### config.mk
export PLATFORM = ihp-sg13g2
export DESIGN_NAME = onfi_reg_bank
export DESIGN_NICKNAME = d
export VERILOG_FILES = /design/src/rtl/onfi_reg_bank.sv
export SDC_FILE = /design/constraint.sdc
export NUM_CORES = 1
export LEC_CHECK = 0
export BUFFER_PORTS_ARGS = -buffer_cell sg13g2_buf_4
export CAP_MARGIN = 20
export CORE_MARGIN = 20
export CORE_UTILIZATION = 30
export CTS_BUF_LIST = sg13g2_buf_2
export CTS_CLUSTER_DIAMETER = 60
export DETAILED_ROUTE_END_ITERATION = 10
export PLACE_DENSITY_LB_ADDON = 0.12
export SLEW_MARGIN = 10
export SYNTH_ARGS = -nofsm -noshare
export SYNTH_HDL_FRONTEND = slang
export SYNTH_SLANG_ARGS = --single-unit
### constraint.sdc
create_clock -name mm_clk_i -period 1.8 [get_ports mm_clk_i]
set_clock_uncertainty 0.15 [all_clocks]
set_input_delay 0.36 -clock mm_clk_i [delete_from_list [all_inputs] [get_ports mm_clk_i]]
set_output_delay 0.36 -clock mm_clk_i [all_outputs]
set_load 0.01 [all_outputs]
### src/rtl/onfi_reg_bank.sv
// onfi_reg_bank: Wishbone register bank issuing per-channel ONFI commands and collecting status
module onfi_reg_bank #(
  parameter int          MM_DATA_W = 32,
  parameter int          MM_ADDR_W = 8,
  parameter int          N_CH      = 2,
  parameter logic [31:0] ID_VALUE  = 32'hdeaddead
) (
  input  logic                   mm_clk_i,
  input  logic                   mm_rst_i,
  input  logic                   mm_cyc_i,
  input  logic                   mm_stb_i,
  input  logic                   mm_we_i,
  input  logic [MM_ADDR_W-1:0]   mm_addr_i,
  input  logic [MM_DATA_W/8-1:0] mm_sel_i,
  input  logic [MM_DATA_W-1:0]   mm_dat_i,
  output logic [MM_DATA_W-1:0]   mm_dat_o,
  output logic                   mm_ack_o,
  output logic                   mm_err_o,
  output logic [N_CH-1:0]        cmd_valid_o,
  input  logic [N_CH-1:0]        cmd_ready_i,
  output logic [32*N_CH-1:0]     cmd_word_o,
  output logic [32*N_CH-1:0]     cmd_addr_o,
  input  logic [N_CH-1:0]        done_i,
  input  logic [N_CH-1:0]        fail_i,
  output logic                   irq_o
);
  localparam int CW = N_CH > 1 ? $clog2(N_CH) : 1;
  localparam int PW = MM_ADDR_W - 4;
  typedef enum logic {S_IDLE, S_RESP} state_t;
  state_t                 r_state;
  logic                   r_ack, r_err, r_irq;
  logic [MM_DATA_W-1:0]   r_dat;
  logic [31:0]            r_scratch;
  logic [31:0]            r_cmd  [N_CH];
  logic [31:0]            r_addr [N_CH];
  logic [31:0]            r_snap [N_CH];
  logic [N_CH-1:0]        r_busy, r_done, r_fail;
  logic                   w_req, w_is_id, w_is_scr, w_is_ch, w_is_cmd, w_is_sts, w_is_adr, w_bad, w_wr;
  logic                   w_unused;
  logic [PW-1:0]          w_page;
  logic [1:0]             w_off;
  logic [CW-1:0]          w_ch;
  logic [31:0]            w_mask, w_rdata;
  logic [N_CH-1:0]        w_chv, w_wcmd, w_wadr, w_go, w_clr_d, w_clr_f, w_irq_en;
  assign w_unused = ^mm_addr_i[1:0];
  assign w_req    = r_state == S_IDLE && mm_cyc_i && mm_stb_i;
  // Page 0 holds ID/SCRATCH; page p>0 is channel p-1 with CMD/STATUS/ADDR in its first three words.
  assign w_page   = mm_addr_i[MM_ADDR_W-1:4];
  assign w_off    = mm_addr_i[3:2];
  assign w_ch     = CW'(w_page - PW'(1));
  assign w_is_ch  = w_page != '0 && w_page <= PW'(N_CH);
  assign w_is_id  = w_page == '0 && w_off == 2'd0;
  assign w_is_scr = w_page == '0 && w_off == 2'd1;
  assign w_is_cmd = w_is_ch && w_off == 2'd0;
  assign w_is_sts = w_is_ch && w_off == 2'd1;
  assign w_is_adr = w_is_ch && w_off == 2'd2;
  assign w_bad    = !(w_is_id || w_is_scr || w_is_cmd || w_is_sts || w_is_adr) ||
                    (mm_we_i && (w_is_id || (w_is_cmd && r_busy[w_ch])));
  assign w_wr     = w_req && mm_we_i && !w_bad;
  assign w_mask   = {{8{mm_sel_i[3]}}, {8{mm_sel_i[2]}}, {8{mm_sel_i[1]}}, {8{mm_sel_i[0]}}};
  assign w_chv    = w_is_ch ? N_CH'(1) << w_ch : '0;
  assign w_wcmd   = {N_CH{w_wr && w_is_cmd}} & w_chv;
  assign w_wadr   = {N_CH{w_wr && w_is_adr}} & w_chv;
  assign w_go     = w_wcmd & {N_CH{mm_sel_i[0] & mm_dat_i[0]}};
  assign w_clr_d  = {N_CH{w_wr && w_is_sts && mm_sel_i[0] && mm_dat_i[0]}} & w_chv;
  assign w_clr_f  = {N_CH{w_wr && w_is_sts && mm_sel_i[0] && mm_dat_i[1]}} & w_chv;
  assign w_rdata  = w_is_id  ? ID_VALUE :
                    w_is_scr ? r_scratch :
                    w_is_cmd ? r_cmd[w_ch] :
                    w_is_sts ? {r_busy[w_ch], 29'b0, r_fail[w_ch], r_done[w_ch]} :
                    w_is_adr ? r_addr[w_ch] : 32'h0;
  for (genvar c = 0; c < N_CH; c++) begin : g_ch
    assign cmd_word_o[32*c +: 32] = r_cmd[c];
    assign cmd_addr_o[32*c +: 32] = r_busy[c] ? r_snap[c] : r_addr[c];
    assign w_irq_en[c]            = r_cmd[c][1];
  end
  assign cmd_valid_o = r_busy;
  assign mm_ack_o    = r_ack;
  assign mm_err_o    = r_err;
  assign mm_dat_o    = r_dat;
  assign irq_o       = r_irq;
  // Bus FSM with registered response, register commits, command handshake and sticky status.
  always_ff @(posedge mm_clk_i) begin
    if (mm_rst_i) begin
      r_state   <= S_IDLE;
      r_ack     <= 1'b0;
      r_err     <= 1'b0;
      r_dat     <= '0;
      r_irq     <= 1'b0;
      r_scratch <= '0;
      r_busy    <= '0;
      r_done    <= '0;
      r_fail    <= '0;
      for (int c = 0; c < N_CH; c++) begin
        r_cmd[c]  <= '0;
        r_addr[c] <= '0;
        r_snap[c] <= '0;
      end
    end else begin
      r_state <= w_req ? S_RESP : S_IDLE;
      r_ack   <= w_req && !w_bad;
      r_err   <= w_req && w_bad;
      r_dat   <= (w_req && !mm_we_i && !w_bad) ? w_rdata : '0;
      if (w_wr && w_is_scr) r_scratch <= (r_scratch & ~w_mask) | (mm_dat_i & w_mask);
      r_busy <= w_go | (r_busy & ~cmd_ready_i);
      r_done <= (r_done & ~w_clr_d) | done_i;
      r_fail <= (r_fail & ~w_clr_f) | fail_i;
      r_irq  <= |(w_irq_en & (r_done | r_fail));
      for (int c = 0; c < N_CH; c++) begin
        if (w_wcmd[c]) r_cmd[c] <= ((r_cmd[c] & ~w_mask) | (mm_dat_i & w_mask)) & ~32'd1;
        if (w_wadr[c]) r_addr[c] <= (r_addr[c] & ~w_mask) | (mm_dat_i & w_mask);
        if (w_go[c]) r_snap[c] <= r_addr[c];
      end
    end
  end
endmodule

* After elaboration in Yosys (flattened, before gate mapping)
Memories as Yosys holds them, arrays and structs flattened. Cells that the tools add are included.
Storage, ports and cells: flip-flop bits (word level) 74, latch bits 0, bits in writable memories 190, bits in read-only memories 0, bits of input ports 55, output and inout bits 165, word-level logic and storage cells 135, memories 3
Operators by class: add/sub/neg operators 1, $mul 0, div/mod/pow operators 0, order comparisons 2, eq/ne operators 2, shift-type cells 1, muxes and demuxes 41, bitwise operators 37, reduce and logical (&&, ||, !) cells 38
Memory list:
- r_addr | words 2, width 32, read ports 3, clocked after Yosys merged registers in 0, write ports 2, RTL line 35 | logic [31:0] r_addr [N_CH];
- r_snap | words 2, width 32, read ports 2, clocked after Yosys merged registers in 0, write ports 2, RTL line 36 | logic [31:0] r_snap [N_CH];
- r_cmd | words 2, width 31, read ports 3, clocked after Yosys merged registers in 0, write ports 2, RTL line 34 | logic [31:0] r_cmd [N_CH];
Operators by type and width (count):
- $mux 32 | 11
- $and 32x32->32 | 6
- $or 32x32->32 | 5
- $mux 31 | 2
- $not 32->32 | 1
- $mux 1 | 27
- $logic_and 1x1->1 | 23
- $and 2x2->2 | 9
- $or 2x2->2 | 4
- $logic_or 1x1->1 | 6
- $not 2->2 | 3
- $or 1x1->1 | 6
- $le 4x2->1 const B | 1
- $logic_not 4->1 | 1
- $reduce_bool 4->1 | 1
- $reduce_or 2->1 | 2
- $logic_not 1->1 | 3
- $reduce_or 3->1 | 1
- $eq 2x1->1 const B | 1
- $eq 2x2->1 const B | 1
- $logic_not 2->1 | 1
- $lt 1x2->1 const B | 1
- $mux 2 | 1
- $not 1->1 | 2
- other kinds (3) | 3

* Longest topological paths before layout
Gate-level depths: netlist of run 1.
word-level depth 17, depth in mapped cells 9

* Worst setup path before layout of run 1
Ideal clock, no wire load.
path type in2reg, start input mm_addr_i[4], end memory r_snap[1][20], in the netlist r_snap[0][52], arrival time 1.295 ns, required time 1.518 ns, setup slack 0.222 ns, cell stages on the path 9, path buffers 4, path through buf_8 -> nand2b_1 -> buf_4 -> nor4_2 -> nand4_1 -> buf_4 -> buf_8 -> nand2_2 -> a21oi_2
RTL lines:
- from (decl) | RTL line 13 | input logic [MM_ADDR_W-1:0] mm_addr_i,
- to (decl) | RTL line 36

* Worst setup path after layout of run 1
start register r_busy[1], in the netlist cmd_valid_o[1], end output cmd_addr_o[44]
Between the ends: word-level cells in the longest chain between the ends 1
Ends and longest elaborated chain:
- from (decl) | RTL line 37 | logic [N_CH-1:0] r_busy, r_done, r_fail;
- from (signal assigned) | RTL line 105 | r_busy <= w_go | (r_busy & ~cmd_ready_i);
- $mux 32 | RTL line 74 | assign cmd_addr_o[32*c +: 32] = r_busy[c] ? r_snap[c] : r_addr[c];
- to (decl) | RTL line 22 | output logic [32*N_CH-1:0] cmd_addr_o,
No other way between the ends.

==> flow_summary.toml, run 1 <==
[run_status]
status = "complete, no violations"

[sta]
setup_viol_count_final = 0
max_freq_mhz = 561.5
min_period_ns = 1.781
drv_fanout = 0
maxSlewViolCount = 0
timing.final.crit_share = 0.9893
tightest_slew_ns = 0.2947
final_hold_viol_count = 0
slew_headroom = 0.8825
hold_ws_ns = 0.04986
rsz0062_at_grt = "true"
finalSetupTns_ns = 0

[logic_synthesis]
yosys_warnings = 1
synth_top_area_frac = 0.5327
synthesis.instances = 1372
ys.flop_type = "dfrbpq_1"
synth_top_cells_by_area = "dfrbpq_1, mux2_1, nand2_1"
ys_ff_latch = 264
yosys.area.top_type = "dfrbpq_1"
syn_avg_cell_area_um2 = 17.70
syn_area_mm2 = 0.02428
synthDistinctLibCells = 35
seq_area_frac_synth = 0.5327

[critical_path]
r2r_setup_slack_ns = 0.15
worstPathRequired_ns = 1.29
worstSetupStartpointType = "flop"
cp.arrival_ns = 1.27
regToRegStartpoint = "r_state"
crit_start = "cmd_valid_o[1]"
endpoint = "cmd_addr_o[44]"
path_class = "flop to primary output"
reg2reg_to = "r_fail[0]"
r2r_cells = 8
cp-end-kind = "primary output"
worstPathMaxFanout = 8

[drt]
drcViolationCount = 0
first_iter_violations = 457
via_per_inst = 5.421
vias = 11010
drtAntennaViolNets = 0
drt_wl_total_um = 64730
wire_per_inst_um = 31.87
first_pass_iters = 5

[layout]
multi_input_area_mm2 = 0.01020
layoutNonFillerInstCount = 2031
final_cell_mix = "nand2_1, tiehi, dfrbpq_1"
final_common_cell = "nand2_1"
nFillCells = 4979
syn_to_final_growth_pct = 32.11
regArea_mm2 = 0.01294
diodes = 0
final_nets = 2057
drive_gt1_frac = 0.2186

[grt]
grt_pass1_vias = 11860
gr-usage-metal3 = 0.1354
grt_max_degree = 9
antenna_found_initial = 1
busiest_layer = "Metal2"
grt_use_metal4 = 0.0006836
overflow = 0
grt_pass1_wl_um = 94900
use_metal2 = 0.1893
grt_util_all_layers = 0.08008

[clock_network]
path_clk_slew_ns = 0.08
insertion_delay_ns = 0.53
cts_max_level = 3
cts_tree = "built"
cts_made_buffers = 54
cts.root.buffer_cell = "buf_2"
cts_sinks = 264
clk_path_buf_depth = 3

[pwr]
p_int_w = 0.008800
p_total_w = 0.01072
cellPowerDensity_mw_per_mm2 = 334.3
ir_worst_vdd_v = 0.006806
seqPwrFrac = 0.730
switching_share = 0.1791
leakage_nw = 3132
comb_power_share = 0.044
p_clk_frac = 0.226
power_switching_w = 0.001921

[placed_design]
numPortBuffers = 215
hpwl_um = 50560
place_inst = 1887
gp_congestion = 0.5283

[floorplanning]
dieArea_mm2 = 0.1053
taps = 0
die_x_um = 324.5
initial_core_util = 0.3055
fp.dieH_um = 324.5
ios = 220
core_area_mm2 = 0.07949
rows = 74

[min_path]
worst_hold_path_type = "primary input to flop"

[job]
drv_cap = 0
==> repair_timing <==
action | 4_1_cts | 5_1_grt
endpoints found under the setup margin | 63 | 81
resized for setup | 42 | 16
hold endpoints to repair | 164 | 10
setup buffers | 12 | 0
hold buffers | 44 | 4
pin swaps | 0 | 2
==> worst min path at each step <==
stage             startpoint             to  slack, ns  cells after the start
6_report         mm_dat_i[0]   r_addr[0][0]       0.05                      4
5_1_grt          mm_dat_i[0]   r_addr[1][0]      0.002                      4
4_1_cts         mm_addr_i[3]    mm_dat_o[1]       0.01                      4
3_5_place_dp   r_scratch[22]   mm_dat_o[22]       0.13                      2
3_3_place_gp   r_snap[0][34]  r_snap[0][34]       0.13                      2
2_1_floorplan  r_snap[0][32]  r_snap[0][32]       0.12                      2
==> power groups by stage <==
stage / Sequential (W) / Clock [W] / Combinational (W)
floorplan: 0.00803 / 0 / 0.000222
global placement: 0.00803 / 0 / 0.000393
detailed placement: 0.00803 / 0 / 0.000395
CTS: 0.00782 / 0.00248 / 0.000459
global route: 0.00780 / 0.00275 / 0.000521
finish: 0.00783 / 0.00243 / 0.000472
==> routing by layer <==
layer / wire (µm) / up-vias
Metal1: - / 5878
Metal2: 33510 / 5014
Metal3: 30140 / 114
Metal4: 1063 / 4
Metal5: 17 / -
==> flip-flops by register name, summed over array words and instances (netlist names) <==
name	flops
cmd_valid_o	2
r_done	2
mm_dat_o	32
r_addr	64
r_state	1
mm_err_o	1
r_fail	2
mm_ack_o	1
r_cmd	62
r_scratch	32
irq_o	1
r_snap	64
==> critical path: stages (launching register included) <==
cell      delay [ns]
dfrbpq_2        0.27
buf_16          0.11
buf_16          0.08
mux2_2          0.20
buf_8           0.09
==> synthesized netlist by cell type (2+ instances only) <==
master	count
o21ai_1	6
nand2_1	333
and2_1	3
nand2b_1	7
nor2b_1	78
buf_4	4
nor4_2	2
mux2_1	175
nand4_1	9
nand3_1	17
buf_8	5
nor2_1	10
dfrbpq_1	264
a22oi_1	31
buf_1	89
nor3_1	3
a21oi_2	19
and3_1	19
or2_1	3
inv_1	2
a21oi_1	218
buf_2	32
and4_1	2
nand2_2	27
nor4_1	3
nand3b_1	2
==> final cells by class <==
class,instances,area share
clock buffers,57,0.01612
tie cells,266,0.06018
flip-flops and latches,264,0.4033
repair buffers,441,0.1929
inverters,2,0.0003394
clock inverters,28,0.009163
multi-input cells,973,0.3179
==> stage by stage <==
step / setup slack (ns) / area, µm² / utilization
2_1_floorplan: 0.2221 / 26200 / -
3_3_place_gp: 0.02150 / 29920 / 0.3764
3_5_place_dp: 0.009858 / 29920 / 0.3764
4_1_cts: -0.04842 / 31900 / 0.4013
5_1_grt: -0.1190 / 32080 / 0.4036
6_report: 0.01918 / 32080 / 0.4036
==> cells by family (layout without fill, tap and decap cells) <==
| kind of cell | count (synthesis) | count (layout) | synth area share |
|---|---|---|---|
| flip-flops | 264 | 264 | 0.5327 |
| AND/OR/NAND/NOR | 522 | 522 | 0.1777 |
| other | 2 | 266 | 0.0005978 |
| XOR/XNOR | 1 | 1 | 0.0005978 |
| AO/OA/AOI/OAI | 275 | 275 | 0.1095 |
| multiplexers | 175 | 175 | 0.1308 |
| buffers and inverters | 133 | 528 | 0.04813 |
Note: power is estimated with default switching activity, not from simulation.
==> run 2: changes to the inputs <==
==> constraint.sdc (replaced) <==
create_clock -name mm_clk_i -period 1.55 [get_ports mm_clk_i]
set_clock_uncertainty 0.15 [all_clocks]
set_input_delay 0.31 -clock mm_clk_i [delete_from_list [all_inputs] [get_ports mm_clk_i]]
set_output_delay 0.31 -clock mm_clk_i [all_outputs]
set_load 0.01 [all_outputs]
==> run 2 against run 1 <==
Net effect: the flow now finishes with violations (setup timing); global-route usage about the same; die area unchanged; hold slack better by 0.014 ns; via count up 1.4%; routed wire length up 1.2%; sequential share of layout area down 2.2 points; clock-buffer cell count unchanged; sequential cell count unchanged; non-clock buffer count up 57; setup slack worse by 0.21 ns.
==> flow_summary.toml, run 2 (synthesis results as in run 1) <==
[run_status]
status = "complete, but fails checks"
violations = "setup timing"

[grt]
grt_util_all_layers = 0.07991
grt_pass1_wl_um = 95060
antenna_found_initial = 1
grt_max_degree = 9
grt_pass1_vias = 11930
overflow = 0

[layout]
final_cell_mix = "nand2_1, tiehi, dfrbpq_1"
final_common_cell = "nand2_1"
drive_gt1_frac = 0.2787
reg_top3 = "r_addr: 64 flops, r_snap: 64 flops, r_cmd: 62 flops"
final_util = 0.4265
syn_to_final_growth_pct = 39.63
diodes = 0
nFillCells = 4893
fin_area_mm2 = 0.03390
final_nets = 2112

[clock_network]
cts.root.buffer_cell = "buf_2"
path_clk_slew_ns = 0.09
cts_sinks = 264
insertion_delay_ns = 0.53
cts_max_level = 3
clk_path_buf_depth = 3
cts_made_buffers = 52
cts_tree = "built"

[drt]
first_pass_iters = 4
via_per_inst = 5.347
vias = 11170
drtAntennaViolNets = 0
drt_wl_total_um = 65540
drcViolationCount = 0
wire_per_inst_um = 31.39
first_iter_violations = 429

[sta]
rsz0062_at_grt = "true"
slew_headroom = 0.8934
fin_ws_ns = -0.1887
drv_fanout = 0
max_freq_mhz = 575.1
setup_viol_count_final = 66
hold_ws_ns = 0.06350
finalSetupTns_ns = -9.117
maxSlewViolCount = 0
final_hold_viol_count = 0
tightest_slew_ns = 0.2673
min_period_ns = 1.739
timing.final.crit_share = 1.122

[critical_path]
worstSetupStartpointType = "flop"
crit_start = "cmd_valid_o[1]"
path_class = "flop to primary output"
worstPathRequired_ns = 1.09
cp.arrival_ns = 1.28
regToRegStartpoint = "r_state"
worstPathMaxFanout = 6
cp-end-kind = "primary output"

[min_path]
worst_hold_path_type = "primary input to flop"
min-delay-start = "mm_addr_i[3]"

[floorplanning]
rows = 74
fp.dieH_um = 324.5
core_area_mm2 = 0.07949
taps = 0
initial_core_util = 0.3055
ios = 220
die_x_um = 324.5
dieArea_mm2 = 0.1053

[placed_design]
gp_congestion = 0.5289
hpwl_um = 51030
numPortBuffers = 215
placed_cell_area_mm2 = 0.03078

[job]
drv_cap = 0

[pwr]
ir_worst_vdd_v = 0.008518
cellPowerDensity_mw_per_mm2 = 365.9
leakage_nw = 3062
run 2: cell types whose count changed in the layout (fill, tap and decap cells not counted), sizes merged:
| cell | before | now |
|---|---|---|
| buf | 450 | 506 |
| dlygate4sd3 | 48 | 49 |
run 2: per-stage QoR:
stage               cells  power [W]  setup slack (ns)
finish               2088    0.01241           -0.1887
global route         2088    0.01278           -0.3634
CTS                  2079    0.01243           -0.2542
detailed placement   1930   0.009803           -0.3031
global placement     1930   0.009802           -0.3242
floorplan            1636   0.009578           0.02215
run 2: final cells by class:
cell class	instances	area [µm²]	area share
sequential	264	12940	0.3816
multi-input combinational	973	10560	0.3115
timing repair buffer	498	7693	0.2269
tie	266	1931	0.05694
clock buffer	57	517.1	0.01525
clock inverter	28	254.0	0.007493
inverter	2	10.89	0.0003211
run 2: worst paths after layout:
| check | to | slack (ns) | cells past startpoint |
|---|---|---|---|
| setup / recovery | cmd_addr_o[41] | -0.19 | 4 |
| hold / removal | mm_dat_o[31] | 0.06 | 5 |
| setup reg to reg | r_scratch[1] | 0.06 | 9 |
| hold reg to reg | mm_dat_o[13] | 0.15 | 2 |
run 2: timing repair:
item / CTS / global route
setup buffers: 17 / 8
hold buffers: 47 / 2
gates cloned: 0 / 0
hold endpoints to repair: 171 / 10
endpoints found under the setup margin: 99 / 168
pin swaps: 1 / 64
resized for setup: 51 / 137
run 2: per-layer routing:
| metal | routed length, µm | track usage |
|---|---|---|
| Metal3 | 29760 | 0.1334 |
| Metal2 | 35290 | 0.1919 |
| Metal4 | 490 | 0 |
| Metal5 | 0 | 0 |
run 2: where the power goes:
group	internal, W	total [W]	switching, W
sequential	0.00908	0.00909	0.00000481
clock	0.000865	0.00273	0.00187
combinational	0.000261	0.000586	0.000324
total	0.0102	0.0124	0.00220
run 2: critical path, stage by stage, from the launching register on:
cell	delay [ns]
dfrbpq_2	0.27
buf_16	0.11
buf_4	0.11
mux2_1	0.18
buf_4	0.09
==> run 3: changes to the inputs <==
--- a/config.mk
+++ b/config.mk
@@ -9,7 +9,7 @@
 export CAP_MARGIN = 20
 export CORE_MARGIN = 20
 export CORE_UTILIZATION = 30
-export CTS_BUF_LIST = sg13g2_buf_2
+export CTS_BUF_LIST = sg13g2_buf_16
 export CTS_CLUSTER_DIAMETER = 60
 export DETAILED_ROUTE_END_ITERATION = 10
 export PLACE_DENSITY_LB_ADDON = 0.12
==> constraint.sdc (replaced) <==
create_clock -name mm_clk_i -period 1.55 [get_ports mm_clk_i]
set_clock_uncertainty 0.15 [all_clocks]
set_input_delay 0.2325 -clock mm_clk_i [delete_from_list [all_inputs] [get_ports mm_clk_i]]
set_output_delay 0.2325 -clock mm_clk_i [all_outputs]
set_load 0.01 [all_outputs]
==> run 3 against run 2 <==
Net effect: the run now ends clean; clock-buffer cell count up 3; setup slack better by 0.25 ns; non-clock buffer count down 42; register-to-register slack about the same; fmax up 17%; design area up 2.9%; routed wire length down 1.2%; combinational power down 6.5%; clock power rose to 3.0 times the previous value; sequential power up 2%; global-route usage about the same; power up 46%; largest cell class unchanged.
==> flow_summary.toml, run 3 (synthesis results as in run 1) <==
[min_path]
hold_depth = 3
min-delay-start = "cmd_ready_i[0]"
hold_end = "cmd_valid_o[0]"
worst_hold_path_type = "primary input to flop"

[clock_network]
cts.root.buffer_cell = "buf_16"
cts_sinks = 264
cts_tree = "built"
insertion_delay_ns = 0.28
cts_made_buffers = 52
cts_max_level = 3
path_clk_slew_ns = 0.02
clk_path_buf_depth = 3

[layout]
layoutNonFillerInstCount = 2045
fin_area_mm2 = 0.03488
reg_top3 = "r_addr: 64 flops, r_snap: 64 flops, r_cmd: 62 flops"
final_common_cell = "nand2_1"
final_cell_mix = "nand2_1, tiehi, dfrbpq_1"
final_nets = 2070
final_util = 0.4388
diodes = 0
drive_gt1_frac = 0.2655
syn_to_final_growth_pct = 43.66

[critical_path]
r2r_setup_slack_ns = 0.06
reg2reg_to = "r_snap[0][22]"
cp.arrival_ns = 1.49
worstPathRequired_ns = 1.55
worstPathMaxFanout = 5
regToRegStartpoint = "r_state"
cp-end-kind = "flop"
path_class = "flop to flop"
worstSetupStartpointType = "flop"
r2r_cells = 10

[drt]
dr_wl_metal4_um = 905
wirelength_metal2_um = 33570
drcViolationCount = 0
wire_per_inst_um = 31.67
wl_metal3_um = 30280
drt_wl_total_um = 64760
via_per_inst = 5.425
first_iter_violations = 384
vias = 11090
drtAntennaViolNets = 0
first_pass_iters = 6

[sta]
slew_headroom = 0.8866
max_freq_mhz = 670.6
setup_viol_count_final = 0
drv_fanout = 0
hold_ws_ns = 0.06138
timing.final.crit_share = 0.9621
maxSlewViolCount = 0
final_hold_viol_count = 0
min_period_ns = 1.491
rsz0062_at_grt = "true"
tightest_slew_ns = 0.2844

[pwr]
p_total_w = 0.01811
leakage_nw = 3039
ir_worst_vdd_v = 0.02826
cellPowerDensity_mw_per_mm2 = 519.3

[run_status]
status = "complete, no violations"

[floorplanning]
rows = 74
dieArea_mm2 = 0.1053
ios = 220
fp.dieH_um = 324.5
die_x_um = 324.5
taps = 0
core_area_mm2 = 0.07949
initial_core_util = 0.3055

[placed_design]
placed_cell_area_mm2 = 0.03055
numPortBuffers = 215
place_inst = 1918
gp_congestion = 0.5297
hpwl_um = 50390

[grt]
grt_util_all_layers = 0.07955
overflow = 0
grt_max_degree = 9
grt_pass1_vias = 11800
grt_pass1_wl_um = 94180
antenna_found_initial = 0

[job]
drv_cap = 0
==> run 3: cell count changes in the layout (fill, tap and decap cells not counted), moves of 6 or more <==
| cell | delta |
|---|---|
| nand2_1 | +10 |
| a21oi_2 | +6 |
| buf_16 | +46 |
| dlygate4sd3_1 | -13 |
| mux2_2 | -7 |
| mux2_1 | +7 |
| buf_8 | -14 |
| a21oi_1 | -6 |
| nand2_2 | -10 |
| buf_2 | -60 |
==> run 3: worst max-delay path by stage <==
stage	from	end	slack [ns]
global placement	mm_cyc_i	r_snap[0][42]	-0.11
finish	r_state	r_snap[0][22]	0.06
detailed placement	mm_cyc_i	r_snap[0][22]	-0.1
floorplan	mm_addr_i[4]	r_snap[0][52]	0.1
global route	r_state	r_snap[0][8]	-0.05
CTS	cmd_valid_o[1]	cmd_addr_o[34]	0.002
==> run 3: power by group <==
part	internal (W)	switching [W]	total (W)
clock network	0.00572	0.00260	0.00831
registers	0.00924	0.00000497	0.00925
logic	0.000233	0.000315	0.000548
total	0.0152	0.00291	0.0181
==> run 3: critical path, stage by stage, from the launching register on <==
cell	delay (ns)
dfrbpq_1	0.16
nand3b_1	0.11
buf_2	0.10
buf_8	0.08
nor3_2	0.12
buf_1	0.11
nand4_1	0.16
buf_2	0.16
buf_8	0.10
nand2_1	0.04
a21oi_1	0.06
==> run 3: routing by layer <==
layer | up-vias | part of all wire | track usage
Metal5 | - | 0 | 0
Metal4 | 0 | 0.014 | 0
Metal2 | 5057 | 0.52 | 0.1883
Metal1 | 5927 | - | -
Metal3 | 110 | 0.47 | 0.1350
==> run 3: metrics by stage <==
step                      worst slack, ns  TNS (ns)
final                             0.05872         0
after global routing             -0.05311    -2.631
after CTS                        0.001884         0
after detailed placement         -0.09936    -9.387
after global placement            -0.1123    -8.955
after floorplan                   0.09965         0
==> run 3: area by class of cell <==
type                            instances  area [µm²]
Clock buffer                           60        2722
Clock inverter                         24       199.6
Fill cell                            4769       44610
Inverter                                2       10.89
Multi-Input combinational cell        973       10550
Sequential cell                       264       12940
Tie cell                              266        1931
Timing Repair Buffer                  456        6532
==> run 3: what timing repair did <==
item / in CTS / in global routing
hold endpoints to repair: 111 / 0
setup endpoints to repair: 53 / 227
gates resized for setup: 10 / 124
hold buffers: 36 / 0
pin swaps: 0 / 56
setup buffers: 0 / 7
gates cloned: 0 / 0
